$ cat src/rtl/mux_rr_arbiter.sv
// mux_rr_arbiter
// Round-robin arbiter in front of a 4:1 word mux, with one registered output
// stage and a valid/ready handshake. Rotating priority starts just after the
// last winner. An optional lock re-grants the held winner while it still
// requests.
//
// Ports
//   clk        in   clock, rising edge
//   rst        in   synchronous active-high reset
//   req[3:0]   in   request lines (a=0, b=1, c=2, d=3)
//   a,b,c,d    in   requester words, WIDTH bits each
//   lock       in   keep the previous winner if it is still requesting
//   out_ready  in   downstream accepts out when out_valid is also high
//   gnt[3:0]   out  combinational one-hot grant; word consumed on this edge
//   sel[1:0]   out  registered index of the word held in out
//   out        out  registered selected word
//   out_valid  out  out holds an unconsumed word
module mux_rr_arbiter #(
   parameter int unsigned WIDTH = 4
) (
   input  logic             clk,
   input  logic             rst,
   input  logic [3:0]       req,
   input  logic [WIDTH-1:0] a,
   input  logic [WIDTH-1:0] b,
   input  logic [WIDTH-1:0] c,
   input  logic [WIDTH-1:0] d,
   input  logic             lock,
   input  logic             out_ready,
   output logic [3:0]       gnt,
   output logic [1:0]       sel,
   output logic [WIDTH-1:0] out,
   output logic             out_valid
);

   localparam int unsigned NREQ = 4;
   localparam int unsigned IDXW = 2;

   // Rotating-priority pointer and "a winner has been recorded" flag
   logic [IDXW-1:0]  ptr;
   logic             has_win;

   // Next-state values
   logic [IDXW-1:0]  ptr_nxt;
   logic             has_win_nxt;
   logic [IDXW-1:0]  sel_nxt;
   logic [WIDTH-1:0] out_nxt;
   logic             out_valid_nxt;

   // Arbitration intermediates
   logic             slot_open;
   logic             capture;
   logic             lock_hit;
   logic [IDXW-1:0]  rr_win;
   logic [IDXW-1:0]  winner;
   logic [WIDTH-1:0] win_word;

   // Capture slot: empty stage, or full stage being drained this cycle
   assign slot_open = !out_valid || out_ready;
   assign capture   = !rst && slot_open && (req != '0);

   // Lock only applies once a winner exists and it is still requesting
   assign lock_hit  = lock && has_win && req[sel];

   // First requester at or after ptr, wrapping modulo 4
   always_comb begin
      logic [IDXW-1:0] idx;
      logic            found;
      rr_win = ptr;
      idx    = ptr;
      found  = 1'b0;
      for (int unsigned k = 0; k < NREQ; k++) begin
         idx = ptr + IDXW'(k);
         if (!found && req[idx]) begin
            rr_win = idx;
            found  = 1'b1;
         end
      end
   end

   assign winner = lock_hit ? sel : rr_win;

   // Datapath 4:1 mux driven by the winner index
   always_comb begin
      win_word = a;
      case (winner)
         2'd0:    win_word = a;
         2'd1:    win_word = b;
         2'd2:    win_word = c;
         default: win_word = d;
      endcase
   end

   // Grant and next-state decode
   always_comb begin
      gnt           = '0;
      ptr_nxt       = ptr;
      has_win_nxt   = has_win;
      sel_nxt       = sel;
      out_nxt       = out;
      out_valid_nxt = out_valid;

      if (capture) begin
         gnt           = 4'(1) << winner;
         out_nxt       = win_word;
         sel_nxt       = winner;
         out_valid_nxt = 1'b1;
         has_win_nxt   = 1'b1;
         // Priority rotates past the winner even when locked
         ptr_nxt       = winner + IDXW'(1);
      end else if (out_valid && out_ready) begin
         // Drained with nothing to replace it
         out_valid_nxt = 1'b0;
      end
   end

   // State register
   always_ff @(posedge clk) begin
      if (rst) begin
         ptr       <= '0;
         has_win   <= 1'b0;
         sel       <= '0;
         out       <= '0;
         out_valid <= 1'b0;
      end else begin
         ptr       <= ptr_nxt;
         has_win   <= has_win_nxt;
         sel       <= sel_nxt;
         out       <= out_nxt;
         out_valid <= out_valid_nxt;
      end
   end

endmodule

$ cat config.mk
export PLATFORM = ihp-sg13g2
export DESIGN_NAME = mux_rr_arbiter
export DESIGN_NICKNAME = d
export VERILOG_FILES = /design/src/rtl/mux_rr_arbiter.sv
export SDC_FILE = /design/constraint.sdc
export NUM_CORES = 1
export LEC_CHECK = 0
export BUFFER_PORTS_ARGS = -buffer_cell sg13g2_buf_2
export CAP_MARGIN = 10
export CORE_AREA = 25 25 88 91
export CTS_CLUSTER_DIAMETER = 40
export DETAILED_ROUTE_END_ITERATION = 7
export DIE_AREA = 0 0 113 116
export GPL_TIMING_DRIVEN = 0
export PLACE_DENSITY = 0.61
export SLEW_MARGIN = 5
export SYNTH_ARGS = -nofsm -noshare
export SYNTH_HDL_FRONTEND = slang
export SYNTH_SLANG_ARGS = --single-unit
$ cat constraint.sdc
create_clock -name clk -period 1.2 [get_ports clk]
set_input_delay 0.3 -clock clk [delete_from_list [all_inputs] [get_ports clk]]
set_output_delay 0.3 -clock clk [all_outputs]
set_load 0.005 [all_outputs]
==> flow_summary.ini <==
[run_status]
outcome = complete, but fails checks
violations = setup timing

[die]
io_pins = 35
start_util = 0.319
num_rows = 17
dieArea_mm2 = 0.0131
taps = 0
core_area_mm2 = 0.00401
die-width_um = 113
chipHeight_um = 116

[critical_path]
required_ps = 900
path_max_fanout = 4
startpoint_type = flop
end_kind = output pin
arrival_ps = 1170
path_class = reg -> out

[yosys]
synth_seq_cells = 10
syn-instance-count = 75
syn_area_per_cell_um2 = 17.1
synth_comb_area_leader = multiplexers
synth_compound_area_frac = 0.0978
synthMuxAreaShare = 0.220
ys.flop_type = dfrbpq_1
yosysSeqAreaShare = 0.383
synth_xor_area_frac = 0.0113
ys_types = 24
synth_warnings = 1
synth_simple_gate_area_frac = 0.209
syn-cell-area_mm2 = 0.00128

[power_and_ir_drop]
leakage_uw = 0.139
ir_drop_v = 0.00604
powerDensity_mw_per_mm2 = 620
power_uw = 1180

[routing]
drtAntennaViolNets = 0
first_pass_iters = 4
vias_per_cell = 5.15
wire_per_inst_um = 25.0
drt_iter0_drc = 51
vias = 701
routed_wl_mm = 3.40
drc = 0

[final_layout]
drive_gt1_frac = 0.397
final_common_cell = buf_2
final_core_util = 0.476
nNetsFinal = 162
stdcell_area_mm2 = 0.00191
diodes = 0
syn_to_final_growth_pct = 49.2
layout_common_cells = buf_2, nor2b_1, buf_1, tiehi
n_fill_cell = 265

[run]
drv_cap = 0

[global_routing]
overflow = 0
grt_max_degree = 9
antenna_found_initial = 0
grt_pass1_wl_mm = 5.10
globalRouteTotalUtil = 0.0365
grt_pass1_vias = 773

[clocking]
cts-hold-fix-buffers = 0
cts_tree = built
ctsLongestPathBuffers = 2
clock_latency_ps = 160
numCtsBuffers = 3
clock_sinks = 10
clkSlewWorstSetupHoldPaths_ps = 60
root_buffer = buf_2
cts_max_level = 1

[sta]
worst_slack_ps = -273
slew_violations = 0
setup_viol_count_final = 10
post-route-period-util = 1.23
finalHoldViolCount = 0
tightest_slew_ps = 163
drv_fanout = 0
post-route-min-period_ps = 1470
skew_ps = 2.49
rsz0062_at_grt = true
slew_headroom = 0.935
max_clock_freq_ghz = 0.679

[placement]
numPortBuffers = 34
gp_congestion = 0.539
placed_area_mm2 = 0.00169
detailed_place_hpwl_mm = 2.72
dp_slack_ps = -481

[hold_path]
hold_class = reg -> reg
-- cells in the mapped netlist (2+ instances only) --
cell	n	area [um^2]
and2_1	2	18.1
nand2_1	4	29.0
or2_1	2	18.1
mux4_1	4	152
nand3b_1	2	25.4
a21oi_1	3	27.2
nor2_1	3	21.8
o21ai_1	8	72.6
nor2b_1	11	99.8
mux2_1	6	109
buf_4	2	29.0
nand4_1	2	21.8
dfrbpq_1	10	490
inv_1	6	32.7
-- cell families after synthesis --
logic type | Yosys count
other cells | 1
mux | 11
compound gates | 13
simple gates | 29
xor+xnor | 1
buf+inv | 10
flops | 10
-- final timing paths --
path / endpoint / cells after the start / from / slack (ps)
worst max-delay path: gnt[1] / 8 / sel[1] / -270
worst min-delay path: has_win / 2 / has_win / 350
worst max register to register: out[2] / 9 / sel[1] / -190
worst min register to register: has_win / 2 / has_win / 350
-- repair_timing --
action / in CTS / in global routing
resized for setup: 11 / 10
setup buffers: 10 / 4
endpoints found under the setup margin: 10 / 11
pin swaps: 4 / 4
-- report_power, final --
group | total, uW | internal, uW | switching [uW]
combinational | 506 | 336 | 170
sequential | 558 | 528 | 29.5
clock | 120 | 49.8 | 69.7
-- through the flow --
stage	instances	hold WS (ps)	setup TNS, ps
2_1_floorplan	84	288	-93.5
3_3_place_gp	118	305	-1810
3_5_place_dp	121	322	-4050
4_1_cts	133	340	-1570
5_1_grt	136	365	-2640
6_report	136	348	-1730
-- critical path, cell delays in order, from the launching register on --
cell and delay [ps]:
dfrbpq_2 220, mux2_1 160, nand4_1 60, o21ai_1 70, o21ai_1 100, buf_4 120, nor2b_2 100, nor2b_1 100
buf_2 80
-- sequential cells by signal, indices dropped and copies added (netlist names) --
register,cells
sel,2
has_win,1
out_valid,1
out,4
ptr,2
-- layout make-up --
type                       instances  area, um^2  area share
inverter                           6        38.1      0.0200
clock buffer                       3        27.2      0.0143
multi-input combinational         54         709       0.372
tie                               10        72.6      0.0380
timing repair buffer              50         530       0.278
buffer                             3        38.1      0.0200
sequential                        10         494       0.259
-- layer usage --
metal	vias to the layer above	part of all wire	routed length (um)	GRT usage
Metal1	388	-	-	-
Metal3	29	0.47	1610	0.0608
Metal4	0	0.040	137	0
Metal5	-	0	0	0
Metal2	284	0.49	1650	0.0876
(Power assumes the default switching activity.)
